### src/rtl/multi_lane_spi_master_if.sv
// rtl/multi_lane_spi_master_if.sv - request/handshake bus between the register sequencer and the SPI master
interface multi_lane_spi_master_if #(
    parameter int DATA_W = 64,
    parameter int DIV_W  = 8,
    parameter int CNT_W  = 7
);
    logic              start;
    logic [1:0]        lane_mode;
    logic [CNT_W-1:0]  nbits;
    logic [DIV_W-1:0]  clk_div;
    logic [DATA_W-1:0] data_in;
    logic              busy;
    logic              done;
    logic              err;

    modport master (output start, lane_mode, nbits, clk_div, data_in,
                    input  busy, done, err);
    modport slave  (input  start, lane_mode, nbits, clk_div, data_in,
                    output busy, done, err);
endinterface

### src/rtl/multi_lane_spi_master.sv
// rtl/multi_lane_spi_master.sv - 1/2/4-lane MSB-first SPI master for the AD9958 serial port
module multi_lane_spi_master #(
    parameter int DATA_W = 64,
    parameter int DIV_W  = 8,
    parameter int CNT_W  = 7
) (
    input  logic                          clock,
    input  logic                          reset_n,
    multi_lane_spi_master_if.slave        req,
    output logic                          cs_n,
    output logic                          sclk,
    output logic [3:0]                    sdio,
    output logic [3:0]                    sdio_oe
);
    localparam logic [2:0] IDLE  = 3'd0;
    localparam logic [2:0] SETUP = 3'd1;
    localparam logic [2:0] SHIFT = 3'd2;
    localparam logic [2:0] HOLD  = 3'd3;
    localparam logic [2:0] GAP   = 3'd4;

    logic [2:0]        state;
    logic [DIV_W-1:0]  div_cnt, div_q;
    logic [CNT_W-1:0]  edge_cnt, nbits_q, groups, next_edge, lane_cnt_in;
    logic [1:0]        mode_q;
    logic [DATA_W-1:0] shreg, aligned;
    logic              err_q, half_done, last_gap, accept, req_ok;

    function automatic logic [3:0] lane_group(input logic [DATA_W-1:0] v, input logic [1:0] m);
        case (m)
            2'd0:    return {3'b000, v[DATA_W-1]};
            2'd1:    return {2'b00, v[DATA_W-1 -: 2]};
            default: return v[DATA_W-1 -: 4];
        endcase
    endfunction

    function automatic logic [3:0] lane_oe(input logic [1:0] m);
        case (m)
            2'd0:    return 4'b0001;
            2'd1:    return 4'b0011;
            default: return 4'b1111;
        endcase
    endfunction

    function automatic logic [2:0] lane_shift(input logic [1:0] m);
        case (m)
            2'd0:    return 3'd1;
            2'd1:    return 3'd2;
            default: return 3'd4;
        endcase
    endfunction

    assign half_done = (div_cnt == div_q);
    assign groups    = nbits_q >> mode_q;
    assign next_edge = edge_cnt + CNT_W'(1);
    assign last_gap  = (state == GAP) && half_done;
    assign req.done  = last_gap;
    assign req.busy  = (state != IDLE) && !last_gap;
    assign req.err   = err_q;
    assign accept    = req.start && !req.busy;
    // Left-justify the payload so the first bit to send is always the MSB of the shifter.
    assign aligned   = req.data_in << (CNT_W'(DATA_W) - req.nbits);

    always_comb begin
        lane_cnt_in = CNT_W'(1) << req.lane_mode;
        req_ok = (req.nbits != '0) && (req.nbits <= CNT_W'(DATA_W)) &&
                 (req.lane_mode != 2'd3) &&
                 ((req.nbits & (lane_cnt_in - CNT_W'(1))) == '0);
    end

    always_ff @(posedge clock) begin
        if (!reset_n) begin
            state    <= IDLE;
            div_cnt  <= '0;
            div_q    <= '0;
            edge_cnt <= '0;
            nbits_q  <= '0;
            mode_q   <= 2'd0;
            shreg    <= '0;
            err_q    <= 1'b0;
            cs_n     <= 1'b1;
            sclk     <= 1'b0;
            sdio     <= 4'b0000;
            sdio_oe  <= 4'b0000;
        end else begin
            err_q <= 1'b0;
            case (state)
                IDLE: ;
                GAP: begin
                    if (half_done) state <= IDLE;
                    else           div_cnt <= div_cnt + DIV_W'(1);
                end
                SETUP: begin
                    if (half_done) begin
                        state   <= SHIFT;
                        div_cnt <= '0;
                    end else begin
                        div_cnt <= div_cnt + DIV_W'(1);
                    end
                end
                SHIFT: begin
                    if (half_done) begin
                        div_cnt <= '0;
                        sclk    <= !sclk;
                        if (!sclk) begin
                            edge_cnt <= next_edge;
                            if (next_edge == groups) state <= HOLD;
                        end else begin
                            sdio  <= lane_group(shreg, mode_q);
                            shreg <= shreg << lane_shift(mode_q);
                        end
                    end else begin
                        div_cnt <= div_cnt + DIV_W'(1);
                    end
                end
                HOLD: begin
                    if (half_done) begin
                        div_cnt <= '0;
                        if (sclk) begin
                            sclk <= 1'b0;
                        end else begin
                            state   <= GAP;
                            cs_n    <= 1'b1;
                            sdio    <= 4'b0000;
                            sdio_oe <= 4'b0000;
                        end
                    end else begin
                        div_cnt <= div_cnt + DIV_W'(1);
                    end
                end
                default: state <= IDLE;
            endcase
            // accept is only possible in IDLE or the final GAP cycle, so it overrides the above.
            if (accept) begin
                if (req_ok) begin
                    state    <= SETUP;
                    div_cnt  <= '0;
                    edge_cnt <= '0;
                    div_q    <= req.clk_div;
                    nbits_q  <= req.nbits;
                    mode_q   <= req.lane_mode;
                    cs_n     <= 1'b0;
                    sdio     <= lane_group(aligned, req.lane_mode);
                    sdio_oe  <= lane_oe(req.lane_mode);
                    shreg    <= aligned << lane_shift(req.lane_mode);
                end else begin
                    err_q <= 1'b1;
                end
            end
        end
    end
endmodule

### src/flat_wrapper.sv
// flat-port wrapper written by rule: the top's interface ports become plain ports
module multi_lane_spi_master_flat 
#(
    parameter int DATA_W = 64,
    parameter int DIV_W  = 8,
    parameter int CNT_W  = 7
)
  (clock, reset_n, cs_n, sclk, sdio, sdio_oe, req_start, req_lane_mode, req_nbits, req_clk_div, req_data_in, req_busy, req_done, req_err);
  multi_lane_spi_master_if #(.DATA_W(DATA_W), .DIV_W(DIV_W), .CNT_W(CNT_W)) req_i ();
  input  logic clock;
  input  logic reset_n;
  output logic cs_n;
  output logic sclk;
  output logic [3:0] sdio;
  output logic [3:0] sdio_oe;
  input wire logic [$bits(req_i.start)-1:0] req_start;
  input wire logic [$bits(req_i.lane_mode)-1:0] req_lane_mode;
  input wire logic [$bits(req_i.nbits)-1:0] req_nbits;
  input wire logic [$bits(req_i.clk_div)-1:0] req_clk_div;
  input wire logic [$bits(req_i.data_in)-1:0] req_data_in;
  output wire logic [$bits(req_i.busy)-1:0] req_busy;
  output wire logic [$bits(req_i.done)-1:0] req_done;
  output wire logic [$bits(req_i.err)-1:0] req_err;
  assign req_i.start = req_start;
  assign req_i.lane_mode = req_lane_mode;
  assign req_i.nbits = req_nbits;
  assign req_i.clk_div = req_clk_div;
  assign req_i.data_in = req_data_in;
  assign req_busy = req_i.busy;
  assign req_done = req_i.done;
  assign req_err = req_i.err;
  multi_lane_spi_master #(.DATA_W(DATA_W), .DIV_W(DIV_W), .CNT_W(CNT_W)) u_core (.clock(clock), .reset_n(reset_n), .req(req_i), .cs_n(cs_n), .sclk(sclk), .sdio(sdio), .sdio_oe(sdio_oe));
endmodule
### config.mk
export PLATFORM = asap7
export DESIGN_NAME = multi_lane_spi_master_flat
export DESIGN_NICKNAME = d
export VERILOG_FILES = /design/src/rtl/multi_lane_spi_master_if.sv /design/src/rtl/multi_lane_spi_master.sv /design/src/flat_wrapper.sv
export SDC_FILE = /design/constraint.sdc
export NUM_CORES = 1
export LEC_CHECK = 0
export BUFFER_PORTS_ARGS = -buffer_cell BUFx4_ASAP7_75t_R
export CAP_MARGIN = 20
export CORE_UTILIZATION = 50
export CORNER = WC
export DETAILED_ROUTE_END_ITERATION = 16
export GPL_TIMING_DRIVEN = 1
export PLACE_DENSITY = 0.7
export SKIP_CTS_REPAIR_TIMING = 1
export SLEW_MARGIN = 40
export SYNTH_ARGS = -nofsm -noshare
export SYNTH_HDL_FRONTEND = slang
export SYNTH_SLANG_ARGS = --single-unit
### constraint.sdc
# times in ps, capacitances in fF
create_clock -name clock -period 1030 [get_ports clock]
set_clock_uncertainty 10 [all_clocks]
set_input_delay 154.5 -clock clock [delete_from_list [all_inputs] [get_ports clock]]
set_output_delay 154.5 -clock clock [all_outputs]
set_load 2 [all_outputs]
### asap7_excerpts/config.mk
# Excerpt of asap7/config.mk
# A value set with ?= is a default, which the design's own settings replace.
export DONT_USE_CELLS          = *x1p*_ASAP7* *xp*_ASAP7*
export DONT_USE_CELLS          += SDF* ICG*
export PLACE_DENSITY ?= 0.60
export MIN_ROUTING_LAYER       ?= M2
export MIN_CLK_ROUTING_LAYER   ?= M4
export MAX_ROUTING_LAYER       ?= M7
### asap7_excerpts/tech.lef
# Excerpt of asap7/lef/asap7_tech_1x_201209.lef
LAYER M1
  TYPE ROUTING ;
  DIRECTION VERTICAL ;
  PITCH 0.036 ;
  WIDTH 0.018 ;
END M1
LAYER M2
  TYPE ROUTING ;
  DIRECTION HORIZONTAL ;
  WIDTH 0.018 ;
  PITCH 0.045 0.036 ;
END M2
LAYER M3
  TYPE ROUTING ;
  DIRECTION VERTICAL ;
  PITCH 0.036 ;
  WIDTH 0.018 ;
END M3
LAYER M4
  TYPE ROUTING ;
  DIRECTION HORIZONTAL ;
  PITCH 0.048 ;
  WIDTH 0.024 ;
END M4
LAYER M5
  TYPE ROUTING ;
  DIRECTION VERTICAL ;
  PITCH 0.048 ;
  WIDTH 0.024 ;
END M5
LAYER M6
  TYPE ROUTING ;
  DIRECTION HORIZONTAL ;
  PITCH 0.064 ;
  WIDTH 0.032 ;
END M6
LAYER M7
  TYPE ROUTING ;
  DIRECTION VERTICAL ;
  PITCH 0.064 ;
  WIDTH 0.032 ;
  TYPE ROUTING ;
  DIRECTION VERTICAL ;
END M7
# Excerpt of asap7/lef/asap7sc7p5t_28_R_1x_220121a.lef
SITE asap7sc7p5t
  CLASS CORE ;
  SIZE 0.054 BY 0.270 ;
END asap7sc7p5t
### asap7_excerpts/setRC.tcl
# Excerpt of asap7/setRC.tcl
# Resistance in kohm and capacitance in fF, per um of wire. Final timing uses extracted values instead.
set_layer_rc -layer M2 -resistance 4.62311E-02 -capacitance 1.84542E-01
set_layer_rc -layer M3 -resistance 3.63251E-02 -capacitance 1.53955E-01
set_layer_rc -layer M4 -resistance 2.03083E-02 -capacitance 1.89434E-01
set_layer_rc -layer M5 -resistance 1.93005E-02 -capacitance 1.71593E-01
set_layer_rc -layer M6 -resistance 1.18619E-02 -capacitance 1.76146E-01
set_layer_rc -layer M7 -resistance 1.25311E-02 -capacitance 1.47030E-01
set_wire_rc -signal -resistance 3.23151E-02 -capacitance 1.73323E-01
set_wire_rc -clock -resistance 5.13971E-02 -capacitance 1.44549E-01
### asap7_excerpts/cells.lib
/* Parts of the Liberty data used for synthesis and timing (excerpt, values as in the source). It
   holds, for a selection of cell families, the type with the most instances after synthesis of run
   1. It also covers part of the worst setup path after synthesis of run 1. Delay tables are given
   for some arcs of that path, cut to the rows and columns near its slews and loads. Where several
   tables fit an arc's edges, the slowest sets its delay; tables that set no delay on this path are
   left out. All files have the units and conditions of the first. Everything else is left out. */
/* asap7/lib/NLDM/asap7sc7p5t_AO_RVT_SS_nldm_211120.lib.gz */
library (asap7sc7p5t_AO_RVT_SS_nldm_211120) {
  delay_model : table_lookup;
  capacitive_load_unit (1,ff);
  leakage_power_unit : "1pW";
  time_unit : "1ps";
  voltage_unit : "1V";
  nom_temperature : 100;
  nom_voltage : 0.63;
  operating_conditions (PVT_0P63V_100C) {
    process : 1;
    temperature : 100;
    voltage : 0.63;
  }
  lu_table_template (delay_template_7x7_x1) {
    variable_1 : input_net_transition;
    variable_2 : total_output_net_capacitance;
  }
  cell (AO21x1_ASAP7_75t_R) {
    area : 0.08748;
    leakage_power () {
      value : 1595.57;
    }
    pin (Y) {
      direction : output;
      function : "(A1 * A2) + (B)";
      max_capacitance : 46.08;
      timing () {
        related_pin : "B";
        timing_sense : positive_unate;
        timing_type : combinational;
        when : "(!A1 * A2)";
        cell_fall (delay_template_7x7_x1) {
          index_1 ("10, 20, 40");
          index_2 ("0.72, 1.44, 2.88, 5.76");
          values ( \
            "32.5565, 37.1781, 45.1118, 59.6041", \
            "34.9007, 39.5338, 47.4676, 61.9615", \
            "39.6074, 44.2429, 52.202, 66.7101" \
          );
        }
      }
    }
    pin (A1) {
      direction : input;
      capacitance : 0.514506;
    }
    pin (A2) {
      direction : input;
      capacitance : 0.528252;
    }
    pin (B) {
      direction : input;
      capacitance : 0.529141;
    }
  }
}
/* asap7/lib/NLDM/asap7sc7p5t_INVBUF_RVT_SS_nldm_220122.lib.gz */
library (asap7sc7p5t_INVBUF_RVT_SS_nldm_211120) {
  lu_table_template (delay_template_7x7_x1) {
    variable_1 : input_net_transition;
    variable_2 : total_output_net_capacitance;
  }
  cell (BUFx2_ASAP7_75t_R) {
    area : 0.0729;
    leakage_power () {
      value : 1885.9;
    }
    pin (Y) {
      direction : output;
      function : "A";
      max_capacitance : 92.16;
    }
    pin (A) {
      direction : input;
      capacitance : 0.5065;
    }
  }
  cell (BUFx3_ASAP7_75t_R) {
    area : 0.08748;
    pin (Y) {
      direction : output;
      function : "A";
      max_capacitance : 92.16;
      timing () {
        related_pin : "A";
        timing_sense : positive_unate;
        timing_type : combinational;
        cell_fall (delay_template_7x7_x1) {
          index_1 ("5, 10, 20, 40");
          index_2 ("1.44, 2.88, 5.76");
          values ( \
            "24.8193, 28.1881, 33.8516", \
            "26.432, 29.8185, 35.4588", \
            "30.0864, 33.4763, 39.1304", \
            "37.0392, 40.4033, 46.0787" \
          );
        }
      }
    }
    pin (A) {
      direction : input;
      capacitance : 0.587707;
    }
  }
}
/* asap7/lib/NLDM/asap7sc7p5t_OA_RVT_SS_nldm_211120.lib.gz */
library (asap7sc7p5t_OA_RVT_SS_nldm_211120) {
  lu_table_template (delay_template_7x7_x1) {
    variable_1 : input_net_transition;
    variable_2 : total_output_net_capacitance;
  }
  cell (OA211x2_ASAP7_75t_R) {
    area : 0.11664;
    leakage_power () {
      value : 2244.72;
    }
    pin (Y) {
      direction : output;
      function : "(A1 * B * C) + (A2 * B * C)";
      max_capacitance : 92.16;
    }
    pin (A1) {
      direction : input;
      capacitance : 0.452518;
    }
    pin (A2) {
      direction : input;
      capacitance : 0.481403;
    }
    pin (B) {
      direction : input;
      capacitance : 0.364942;
    }
    pin (C) {
      direction : input;
      capacitance : 0.375156;
    }
  }
  cell (OA222x2_ASAP7_75t_R) {
    area : 0.17496;
    pin (Y) {
      direction : output;
      function : "(A1 * B1 * C1) + (A1 * B1 * C2) + (A1 * B2 * C1) + (A1 * B2 * C2) + (A2 * B1 * C1) + (A2 * B1 * C2) + (A2 * B2 * C1) + (A2 * B2 * C2)";
      max_capacitance : 92.16;
      timing () {
        related_pin : "C2";
        timing_sense : positive_unate;
        timing_type : combinational;
        when : "(!A1 * A2 * !B1 * B2 * !C1)";
        cell_fall (delay_template_7x7_x1) {
          index_1 ("20, 40");
          index_2 ("1.44, 2.88, 5.76");
          values ( \
            "52.1304, 58.4005, 68.2642", \
            "57.08, 63.3327, 73.2246" \
          );
        }
      }
    }
    pin (A1) {
      direction : input;
      capacitance : 0.547698;
    }
    pin (A2) {
      direction : input;
      capacitance : 0.503609;
    }
    pin (B1) {
      direction : input;
      capacitance : 0.502966;
    }
    pin (B2) {
      direction : input;
      capacitance : 0.459645;
    }
    pin (C1) {
      direction : input;
      capacitance : 0.506426;
    }
    pin (C2) {
      direction : input;
      capacitance : 0.476348;
    }
  }
}
/* asap7/lib/NLDM/asap7sc7p5t_SIMPLE_RVT_SS_nldm_211120.lib.gz */
library (asap7sc7p5t_SIMPLE_RVT_SS_nldm_211120) {
  lu_table_template (delay_template_7x7_x1) {
    variable_1 : input_net_transition;
    variable_2 : total_output_net_capacitance;
  }
  cell (OR3x1_ASAP7_75t_R) {
    area : 0.08748;
    leakage_power () {
      value : 1201.74;
    }
    pin (Y) {
      direction : output;
      function : "(A) + (B) + (C)";
      max_capacitance : 46.08;
      timing () {
        related_pin : "A";
        timing_sense : positive_unate;
        timing_type : combinational;
        cell_fall (delay_template_7x7_x1) {
          index_1 ("20, 40");
          index_2 ("0.72, 1.44, 2.88, 5.76");
          values ( \
            "43.2267, 48.7517, 57.772, 73.2835", \
            "48.7704, 54.2611, 63.2867, 78.7947" \
          );
        }
      }
    }
    pin (A) {
      direction : input;
      capacitance : 0.549179;
    }
    pin (B) {
      direction : input;
      capacitance : 0.510903;
    }
    pin (C) {
      direction : input;
      capacitance : 0.511424;
    }
  }
}
# Use of the excerpt's cells after synthesis of run 1
# synth_cell_usage
lib_cell	n	area_um2
OA211x2	287	33.476
BUFx2	202	14.726
AO21x1	187	16.359
OR3x1	175	15.309
BUFx3	21	1.837
OA222x2	2	0.350
other types (41)	1008	122.909
total	1882	204.966

# Worst setup path after synthesis of run 1, arc by arc
# No wires, ideal clock.
# synth_path_start
kind	input to register
port_arrival_ps	154.5
# synth_path_arcs
lib_cell	pins	edges	in_slew_ps	fanout	output_load_fF	arc_delay_ps
BUFx3	A->Y	fall->fall	0.0	9	4.82	30.4
OA31x2	B1->Y	fall->fall	23.5	3	2.04	49.6
AO21x1	B->Y	fall->fall	23.6	3	1.60	41.3
BUFx3	A->Y	fall->fall	23.8	10	5.09	39.1
OR3x1	A->Y	fall->fall	24.4	4	1.90	52.9
AO33x2	A1->Y	fall->fall	30.5	1	0.51	61.0
OR3x1	C->Y	fall->fall	20.0	4	2.49	58.4
AO221x1	A2->Y	fall->fall	36.1	3	1.43	56.7
OA222x2	C2->Y	fall->fall	26.4	1	0.36	49.0
OA211x2	B->Y	fall->fall	16.1	1	0.59	52.6
BUFx3	A->Y	fall->fall	20.1	1	0.52	28.0
# synth_capture
arrival_ps	673.5
t_required_ps	1011.8
setup_slack_ps	338.2

==> metrics.md, run 1 <==
| Metric | Value |
|---|---|
| Status | complete, no violations |
| CP max stage cell | OR5x1 |
| Crit-path max FO | 47 |
| Asr flop ratio synth | 0 |
| Post-synth cell types | 47 |
| Die height | 22.2 um |
| CP Class | input port to flop |
| Starting Density | 0.508 |
| Critical path's most frequent cell | OA21x2 |
| Weighted congestion at the end of routability-driven global placement | 0.656 |
| Area contributors post-synth | OA211x2 16%, DFFHQNx1 16%, AO21x1 8.0%, OR3x1 7.5%, BUFx2 7.2% |
| Pleak | 2890 nW |
| Ys flop type | DFFHQNx1 |
| CP peak stage delay | 126 ps |
| Cell Pwr Density | 1580 mW/mm2 |
| Highest clock rate | 1.32 GHz |
| Htree depth | 3 |
| Via count | 18493 |
| DP HPWL | 4290 um |
| MaxCap Viol Count | 0 |
| Synth top cells by count | 287 x OA211x2, 202 x BUFx2, 187 x AO21x1 |
| Most common cell in the synthesized netlist | OA211x2 |
| Final Cycle Share | 0.735 |
| Vias in the first global route | 15829 |
| Fill count | 2173 |
| # nets final | 1905 |
| Post-route setup TNS | 0 ps |
| Final-report max-slew violation count | 0 |
| Worst path arrival time | 849 ps |
| Max clock buf depth | 2 |
| Wire per inst | 2.84 um |
| Reg clk slew, reported paths | 51 ps |
| Initial drt markers | 604 |
| Unrepaired setup endpoints after global routing | no |
| Final ANT Viol Nets | 0 |
| Grt ovf | 0 |
| CTS tree | done |
| Hold/Removal Path Class | input port to flop |
| Die width | 22.2 um |
| First-pass GRT wire length | 8440 um |
| Number of diodes | 0 |
| Critical path required time | 1122 ps |
| Clock sink total | 110 |
| Post-Syn Area | 205 um2 |
| Synthesis-stage register bit count | 110 |
| Row cnt | 74 |
| Die Area | 495 um2 |
| Crit start category | input port |
| DRC violations left | 0 |
| Slew headroom | 0.446 |
| VDD IR-drop max | 572 uV |
| Worst Max-Slew Pin Slew | 177 ps |
| Core Region | 404 um2 |
| Cts bufs inserted | 9 |
| Design Area, Final | 212 um2 |
| Syn Area/Cell | 0.109 um2 |
| GR Util All Layers | 0.129 |
| Area leader, netlist | OA211x2 |
| Port Buf Inserts | 96 |
| Final hold violations | 0 |
| Area after DPL | 207 um2 |
| Largest net degree at the start of global routing | 65 |
| TritonRoute pass-1 iters | 6 |
| Post-synthesis sequential area ratio | 0.156 |
| Setup violations, final | 0 |
| Crit path capture type | flop |
| Share of layout cells above drive strength 1 | 0.480 |
| Layout overhead on the synthesized area | 3.54% |
| Clk Latency, worst-skew pair | 106 ps |
| Min Tclk post-route | 757 ps |
| I/O Pins | 97 |
| WL final | 5620 um |
| Synth Warn # | 1 |
| Syn_nets | 1966 |
| CTS root buffer | BUFx4 |
| Top cell type's share of synthesized area | 0.163 |
| Vias per cell | 9.37 |
| Critical-path cell list | BUFx4, OR5x1, NOR3x2, OA21x2, AND5x2, NAND2x1, BUFx2, AO21x1, OA211x2, OA21x2 |
| Cells after Synth | 1882 |
## power by group
part           internal (W)  switching, W
clock network     0.0000273     0.0000370
registers          0.000106    0.00000590
logic             0.0000805     0.0000756
total              0.000214      0.000119
## worst max-delay path: cells and delay by family
kind / cells / cell delay, ps
buffers and inverters: 2 / 152
and+or+nand+nor: 4 / 347
AOI/OAI and AO/OA: 4 / 178
## final timing paths
kind,to,depth (start not counted),from,slack [ps]
min reg2reg,u_core.sdio_oe[2]$_SDFF_PN0_,2,u_core.sdio_oe[2]$_SDFF_PN0_,89
max,u_core.shreg[34]$_SDFF_PN0_,10,req_nbits[1],273
min,u_core.req.err$_SDFF_PN0_,2,req_start,76
max reg2reg,u_core.shreg[22]$_SDFF_PN0_,10,u_core.div_cnt[0]$_SDFF_PN0_,315
## flip-flops by register name, summed over array words and instances (netlist names)
| name | count |
|---|---|
| u_core.shreg | 64 |
| u_core.div_cnt | 8 |
| u_core.div_q | 8 |
| u_core.edge_cnt | 7 |
| u_core.nbits_q | 7 |
| u_core.sdio | 4 |
| u_core.sdio_oe | 4 |
| u_core.state | 3 |
| u_core.mode_q | 2 |
| u_core.cs_n | 1 |
| u_core.req.err | 1 |
| u_core.sclk | 1 |
## final cells by class
| cell class | count | area [um2] | share of cell area |
|---|---|---|---|
| multi-input combinational | 1477 | 152 | 0.718 |
| sequential | 110 | 32.1 | 0.151 |
| timing repair buffer | 159 | 18.0 | 0.0847 |
| tap | 148 | 4.32 | 0.0203 |
| inverter | 64 | 2.92 | 0.0137 |
| clock buffer | 12 | 1.68 | 0.00790 |
| clock inverter | 4 | 0.889 | 0.00419 |
## layer usage
metal | GRT usage | share of wire | vias up | wire length, um
M1 | - | - | 6869 | -
M2 | 0.297 | 0.35 | 9975 | 1950
M3 | 0.258 | 0.48 | 1490 | 2700
M4 | 0.0325 | 0.13 | 159 | 723
M5 | 0.0411 | 0.043 | 0 | 244
M6 | 0 | 0 | 0 | 0
M7 | 0 | 0 | - | 0
## cell usage in the layout, fill, tap and decap left out, drive strengths merged, types with 41 or more instances in the layout
cell type,Yosys,routed
OA211,287,287
OA21,107,107
AO21,187,187
OR3,175,175
BUF,231,171
DFFHQN,110,110
NAND2,89,89
OR2,129,129
INV,64,66
AND3,132,132
AND2,89,89
NOR2,41,41
## kinds of logic (layout without fill, tap and decap cells)
group / count (synthesis) / after routing / synth area share
flops: 110 / 110 / 0.156
simple gates: 704 / 704 / 0.308
xor+xnor: 31 / 31 / 0.0243
compound gates: 742 / 742 / 0.411
buf+inv: 295 / 239 / 0.100
## through the flow
step / cells / setup WS, ps / utilization / power (W) / hold WS (ps)
floorplan: 1882 / 338 / - / 0.000248 / 83.2
global placement: 1928 / 179 / 0.506 / 0.000268 / 87.9
detailed placement: 1944 / 171 / 0.512 / 0.000271 / 87.4
CTS: 1960 / 288 / 0.518 / 0.000332 / 71.4
global route: 1974 / 268 / 0.526 / 0.000343 / 67.1
finish: 1974 / 273 / 0.526 / 0.000336 / 75.7
No activity file was read; power rests on OpenSTA's default activity.
==> inputs of run 2 (changes only) <==
- clock period: 1030 -> 716 ps (I/O delays scaled with it)
==> metrics.md, run 2 (same netlist as run 1, synthesis figures left out) <==
| Metric | Value |
|---|---|
| CTS tree | done |
| Setup violations, final | 0 |
| Final worst slack | 30.9 ps |
| Reg clk slew, reported paths | 54 ps |
| CTS root buffer | BUFx4 |
| Unrepaired setup endpoints after global routing | no |
| Power share of the combinational group | 0.494 |
| Cell Pwr Density | 2200 mW/mm2 |
| Max reg flops | 64 |
| Clk Latency, worst-skew pair | 104 ps |
| First-pass GRT wire length | 8590 um |
| Die height | 22.2 um |
| Pleak | 2930 nW |
| Sequential fraction of design power | 0.340 |
| Worst path arrival time | 754 ps |
| VDD IR-drop max | 873 uV |
| Die Area | 495 um2 |
| Switching Fraction | 0.361 |
| Row cnt | 74 |
| R2R depth | 10 |
| Final cell count without fillers | 2045 |
| Critical path's most frequent cell | BUFx3 |
| Via count | 18921 |
| I/O Pins | 97 |
| CP Class | flop to flop |
| Worst r2r src | u_core.div_cnt[1]$_SDFF_PN0_ |
| Crit-path max FO | 32 |
| # nets final | 1976 |
| Placed cell count | 2025 |
| Cts bufs inserted | 9 |
| Min Tclk post-route | 685 ps |
| RR Endpoint | u_core.shreg[37]$_SDFF_PN0_ |
| Clock Power Share | 0.166 |
| Vias in the first global route | 16000 |
| Hold path depth | 2 |
| Die width | 22.2 um |
| CP max stage cell | DFFHQNx1 |
| Number of diodes | 0 |
| Hold/Removal Path Class | input port to flop |
| DP HPWL | 4450 um |
| DRC violations left | 0 |
| Psw | 0.000171 W |
| Commonest non-fill, non-tap cell in the layout | OA211x2 |
| Final-report max-slew violation count | 0 |
| Max clock buf depth | 2 |
| Crit path capture type | flop |
| Critical-path cell list | XOR2x2, OR4x1, OR5x1, BUFx3, BUFx3, BUFx6f, BUFx2, AO21x1, AOI21x1, OA211x2 |
| Crit start category | flop |
| Grt ovf | 0 |
| Top Registers | u_core.shreg x64, u_core.div_cnt x8, u_core.div_q x8 |
| Most frequent cells in the layout | 287 x OA211x2, 186 x AO21x1, 175 x OR3x1, 132 x AND3x1, 129 x OR2x2 |
| MaxCap Viol Count | 0 |
| Slew headroom | 0.445 |
| GR Util All Layers | 0.131 |
| Vias per cell | 9.25 |
| Share of layout cells above drive strength 1 | 0.499 |
| Layout overhead on the synthesized area | 5.46% |
| Status | complete, no violations |
| Post-route setup TNS | 0 ps |
| Critical path required time | 785 ps |
| Wire per inst | 2.78 um |
| Starting Density | 0.508 |
| Weighted congestion at the end of routability-driven global placement | 0.640 |
| Highest clock rate | 1.46 GHz |
| Internal power | 0.000301 W |
| Final hold violations | 0 |
| Hold Crit Start | req_start |
| Worst Max-Slew Pin Slew | 177 ps |
| Final ANT Viol Nets | 0 |
| Core Region | 404 um2 |
| Setup WS pre-CTS | 4.64 ps |
| Largest net degree at the start of global routing | 84 |
| Clock sink total | 110 |
| WL final | 5690 um |
| Port Buf Inserts | 96 |
| Initial drt markers | 542 |
| Most flops, register | u_core.shreg |
| TritonRoute pass-1 iters | 6 |
| Final Cycle Share | 0.957 |
| Htree depth | 3 |
| Sink of the worst hold path | u_core.req.err$_SDFF_PN0_ |
| CP peak stage delay | 117 ps |
| R2R setup slack | 31 ps |
## run 2: layout make-up
type	instances	area, um2
well taps	148	4.32
flip-flops and latches	110	32.1
multi-input cells	1477	152
fillers	2190	187
clock inverters	6	1.04
clock buffers	10	1.12
repair buffers	230	22.4
inverters	64	2.89
## run 2: per-stage QoR
step                hold slack [ps]  utilization  cell area [um2]  power [W]
global placement               87.9        0.528              213   0.000396
floorplan                      83.2            -              205   0.000356
global route                   19.4        0.536              216   0.000488
detailed placement             90.1        0.528              213   0.000398
finish                         28.0        0.536              216   0.000475
CTS                            24.5        0.534              215   0.000472
## run 2: power groups by stage
stage | Sequential [W] | Combinational [W] | Clock [W]
2_1_floorplan | 0.000166 | 0.000190 | 0
3_3_place_gp | 0.000168 | 0.000229 | 0
3_5_place_dp | 0.000168 | 0.000230 | 0
4_1_cts | 0.000161 | 0.000230 | 0.0000797
5_1_grt | 0.000162 | 0.000242 | 0.0000837
6_report | 0.000161 | 0.000235 | 0.0000790
## run 2: worst max path at each step
stage | from | endpoint | slack [ps] | depth (start not counted)
6_report | u_core.div_cnt[1]$_SDFF_PN0_ | u_core.shreg[37]$_SDFF_PN0_ | 31 | 10
5_1_grt | u_core.div_cnt[1]$_SDFF_PN0_ | u_core.shreg[37]$_SDFF_PN0_ | 20 | 10
4_1_cts | u_core.div_cnt[1]$_SDFF_PN0_ | u_core.shreg[37]$_SDFF_PN0_ | 58 | 8
3_5_place_dp | req_nbits[3] | u_core.sdio[0]$_SDFF_PN0_ | 5 | 11
3_3_place_gp | req_nbits[1] | u_core.sdio[0]$_SDFF_PN0_ | 11 | 11
2_1_floorplan | req_nbits[3] | u_core.sdio[0]$_SDFF_PN0_ | 71 | 11
## run 2: metal layers
layer	GRT usage	up-vias	wire length [um]
M7	0	-	0
M6	0	0	0
M5	0.0318	0	179
M4	0.0246	143	686
M3	0.262	1599	2770
M2	0.318	10167	2050
M1	-	7012	-
## run 2: worst max-delay path: cells and delay by family, from the launching register on
| kind | cells | cell delay (ps) |
|---|---|---|
| xor gates and xnor gates | 1 | 58 |
| buffers and inverters | 4 | 191 |
| AOI/OAI and AO/OA | 3 | 102 |
| DFF | 1 | 117 |
| and+or+nand+nor | 2 | 167 |
==> inputs of run 3 (changes only) <==
- CORE_UTILIZATION: 50 -> 42
- PLACE_DENSITY: 0.7 -> default
==> metrics.md, run 3 (same netlist as run 1, synthesis figures left out) <==
| Metric | Value |
|---|---|
| Status | complete, no violations |
| Crit-path max FO | 34 |
| Min Tclk post-route | 663 ps |
| Slew headroom | 0.453 |
| CTS tree | done |
| WL final | 5930 um |
| Die height | 24.1 um |
| Cell Pwr Density | 2330 mW/mm2 |
| # nets final | 1992 |
| Worst r2r src | u_core.div_cnt[1]$_SDFF_PN0_ |
| DR WL M4 | 566 um |
| Die width | 24.1 um |
| Cts bufs inserted | 9 |
| Hold/Removal Path Class | input port to flop |
| CP Class | flop to flop |
| Weighted congestion at the end of routability-driven global placement | 0.622 |
| Setup WS pre-CTS | 17.8 ps |
| I/O Pins | 97 |
| CTS root buffer | BUFx8 |
| Layout overhead on the synthesized area | 7.08% |
| R2R setup slack | 53 ps |
| CP peak stage delay | 112 ps |
| GR Util M4 | 0.0227 |
| Pleak | 3000 nW |
| Final worst slack | 52.8 ps |
| CP max stage cell | DFFHQNx1 |
| Unrepaired setup endpoints after global routing | no |
| Critical-path cell list | XOR2x2, OR4x1, OR5x1, BUFx3, BUFx3, BUFx6f, OR3x1, AO21x1, OA211x2, OA21x2 |
| Final hold violations | 0 |
| Critical path required time | 786 ps |
| Post-route setup TNS | 0 ps |
| First-pass GRT wire length | 8860 um |
| Initial drt markers | 530 |
| Clk Latency, worst-skew pair | 85 ps |
| RR Endpoint | u_core.shreg[47]$_SDFF_PN0_ |
| GR Util All Layers | 0.118 |
| Crit path capture type | flop |
| Global route hottest layer | M2 |
| Wire per inst | 2.86 um |
| Commonest non-fill, non-tap cell in the layout | OA211x2 |
| Largest net degree at the start of global routing | 84 |
| Setup violations, final | 0 |
| Final Cycle Share | 0.926 |
| Max reg flops | 64 |
| WL M2 | 2290 um |
| DP HPWL | 4710 um |
| Max clock buf depth | 2 |
| Most frequent cells in the layout | 287 x OA211x2, 186 x AO21x1, 175 x OR3x1, 132 x AND3x1, 129 x OR2x2 |
| Critical path's most frequent cell | BUFx3 |
| Critical path's top delay family | simple AND/OR/NAND/NOR gates |
| Multi-input gate area | 152 um2 |
| Fill count | 2553 |
| Htree depth | 3 |
| Via count | 18716 |
| Vias per cell | 9.02 |
| Worst setup path endpoint | u_core.shreg[47]$_SDFF_PN0_ |
| DRC violations left | 0 |
| Crit path launch | u_core.div_cnt[1]$_SDFF_PN0_ |
| Most flops, register | u_core.shreg |
| Register area | 32.1 um2 |
| M3 usage | 0.235 |
| Final-report max-slew violation count | 0 |
| Share of layout cells above drive strength 1 | 0.503 |
| R2R depth | 10 |
| WP buf/inv | 3 |
| Clock sink total | 110 |
| Crit path depth | 10 |
| VDD IR-drop max | 1400 uV |
| Top Registers | u_core.shreg x64, u_core.div_cnt x8, u_core.div_q x8 |
| Highest clock rate | 1.51 GHz |
| Crit start category | flop |
| Worst Max-Slew Pin Slew | 175 ps |
| Vias in the first global route | 16166 |
| Final hold slack | 54.0 ps |
| Number of diodes | 0 |
| TritonRoute pass-1 iters | 6 |
| Worst path arrival time | 733 ps |
| Die Area | 580 um2 |
| Core Region | 482 um2 |
| Starting Density | 0.425 |
| Reg clk slew, reported paths | 32 ps |
| Port Buf Inserts | 96 |
| Row cnt | 81 |
| Design Power | 0.000511 W |
| Global routing usage on M2 | 0.281 |
| Final ANT Viol Nets | 0 |
| MaxCap Viol Count | 0 |
| Grt ovf | 0 |
| Util after Layout | 0.456 |
| M3 routed WL | 2840 um |
## run 3: metrics by stage
stage | instance area, um2 | cells
4_1_cts | 219 | 2073
2_1_floorplan | 205 | 1882
5_1_grt | 219 | 2075
3_3_place_gp | 215 | 2051
3_5_place_dp | 216 | 2057
6_report | 219 | 2075
## run 3: report_power, final
group          total [W]  switching, W  leakage (nW)  internal (W)
sequential      0.000162    0.00000801           289      0.000154
clock           0.000109     0.0000539          54.4     0.0000546
combinational   0.000241      0.000114          2660      0.000124
total           0.000511      0.000176          3000      0.000332
## run 3: layer usage
metal | share of wire | vias to the layer above
M6 | 0.00017 | 0
M1 | - | 7043
M4 | 0.095 | 156
M2 | 0.39 | 10213
M3 | 0.48 | 1302
M5 | 0.039 | 2
M7 | 0 | -
## run 3: final cells by class
| class | count | area share |
|---|---|---|
| Tap cell | 162 | 0.0215 |
| Clock buffer | 12 | 0.0106 |
| Multi-Input combinational cell | 1477 | 0.694 |
| Sequential cell | 110 | 0.146 |
| Clock inverter | 4 | 0.00392 |
| Timing Repair Buffer | 246 | 0.110 |
| Inverter | 64 | 0.0132 |
## run 3: worst register-to-register path, stage delays in order, from the launching register on
cell and delay [ps]:
DFFHQNx1 112, XOR2x2 58, OR4x1 67, OR5x1 94, BUFx3 49, BUFx3 41, BUFx6f 53, OR3x1 54
AO21x1 35, OA211x2 55, OA21x2 30
## run 3: how the worst min path moves through the flow
| stage | start | endpoint | slack [ps] | cells after the start |
|---|---|---|---|---|
| 5_1_grt | req_start | u_core.req.err$_SDFF_PN0_ | 49 | 2 |
| 6_report | req_start | u_core.req.err$_SDFF_PN0_ | 54 | 2 |
| 3_5_place_dp | u_core.sdio_oe[2]$_SDFF_PN0_ | u_core.sdio_oe[2]$_SDFF_PN0_ | 89 | 2 |
| 4_1_cts | req_start | u_core.req.err$_SDFF_PN0_ | 50 | 2 |
| 2_1_floorplan | u_core.cs_n$_SDFF_PN1_ | u_core.cs_n$_SDFF_PN1_ | 83 | 2 |
| 3_3_place_gp | u_core.sdio_oe[3]$_SDFF_PN0_ | u_core.sdio_oe[3]$_SDFF_PN0_ | 88 | 2 |
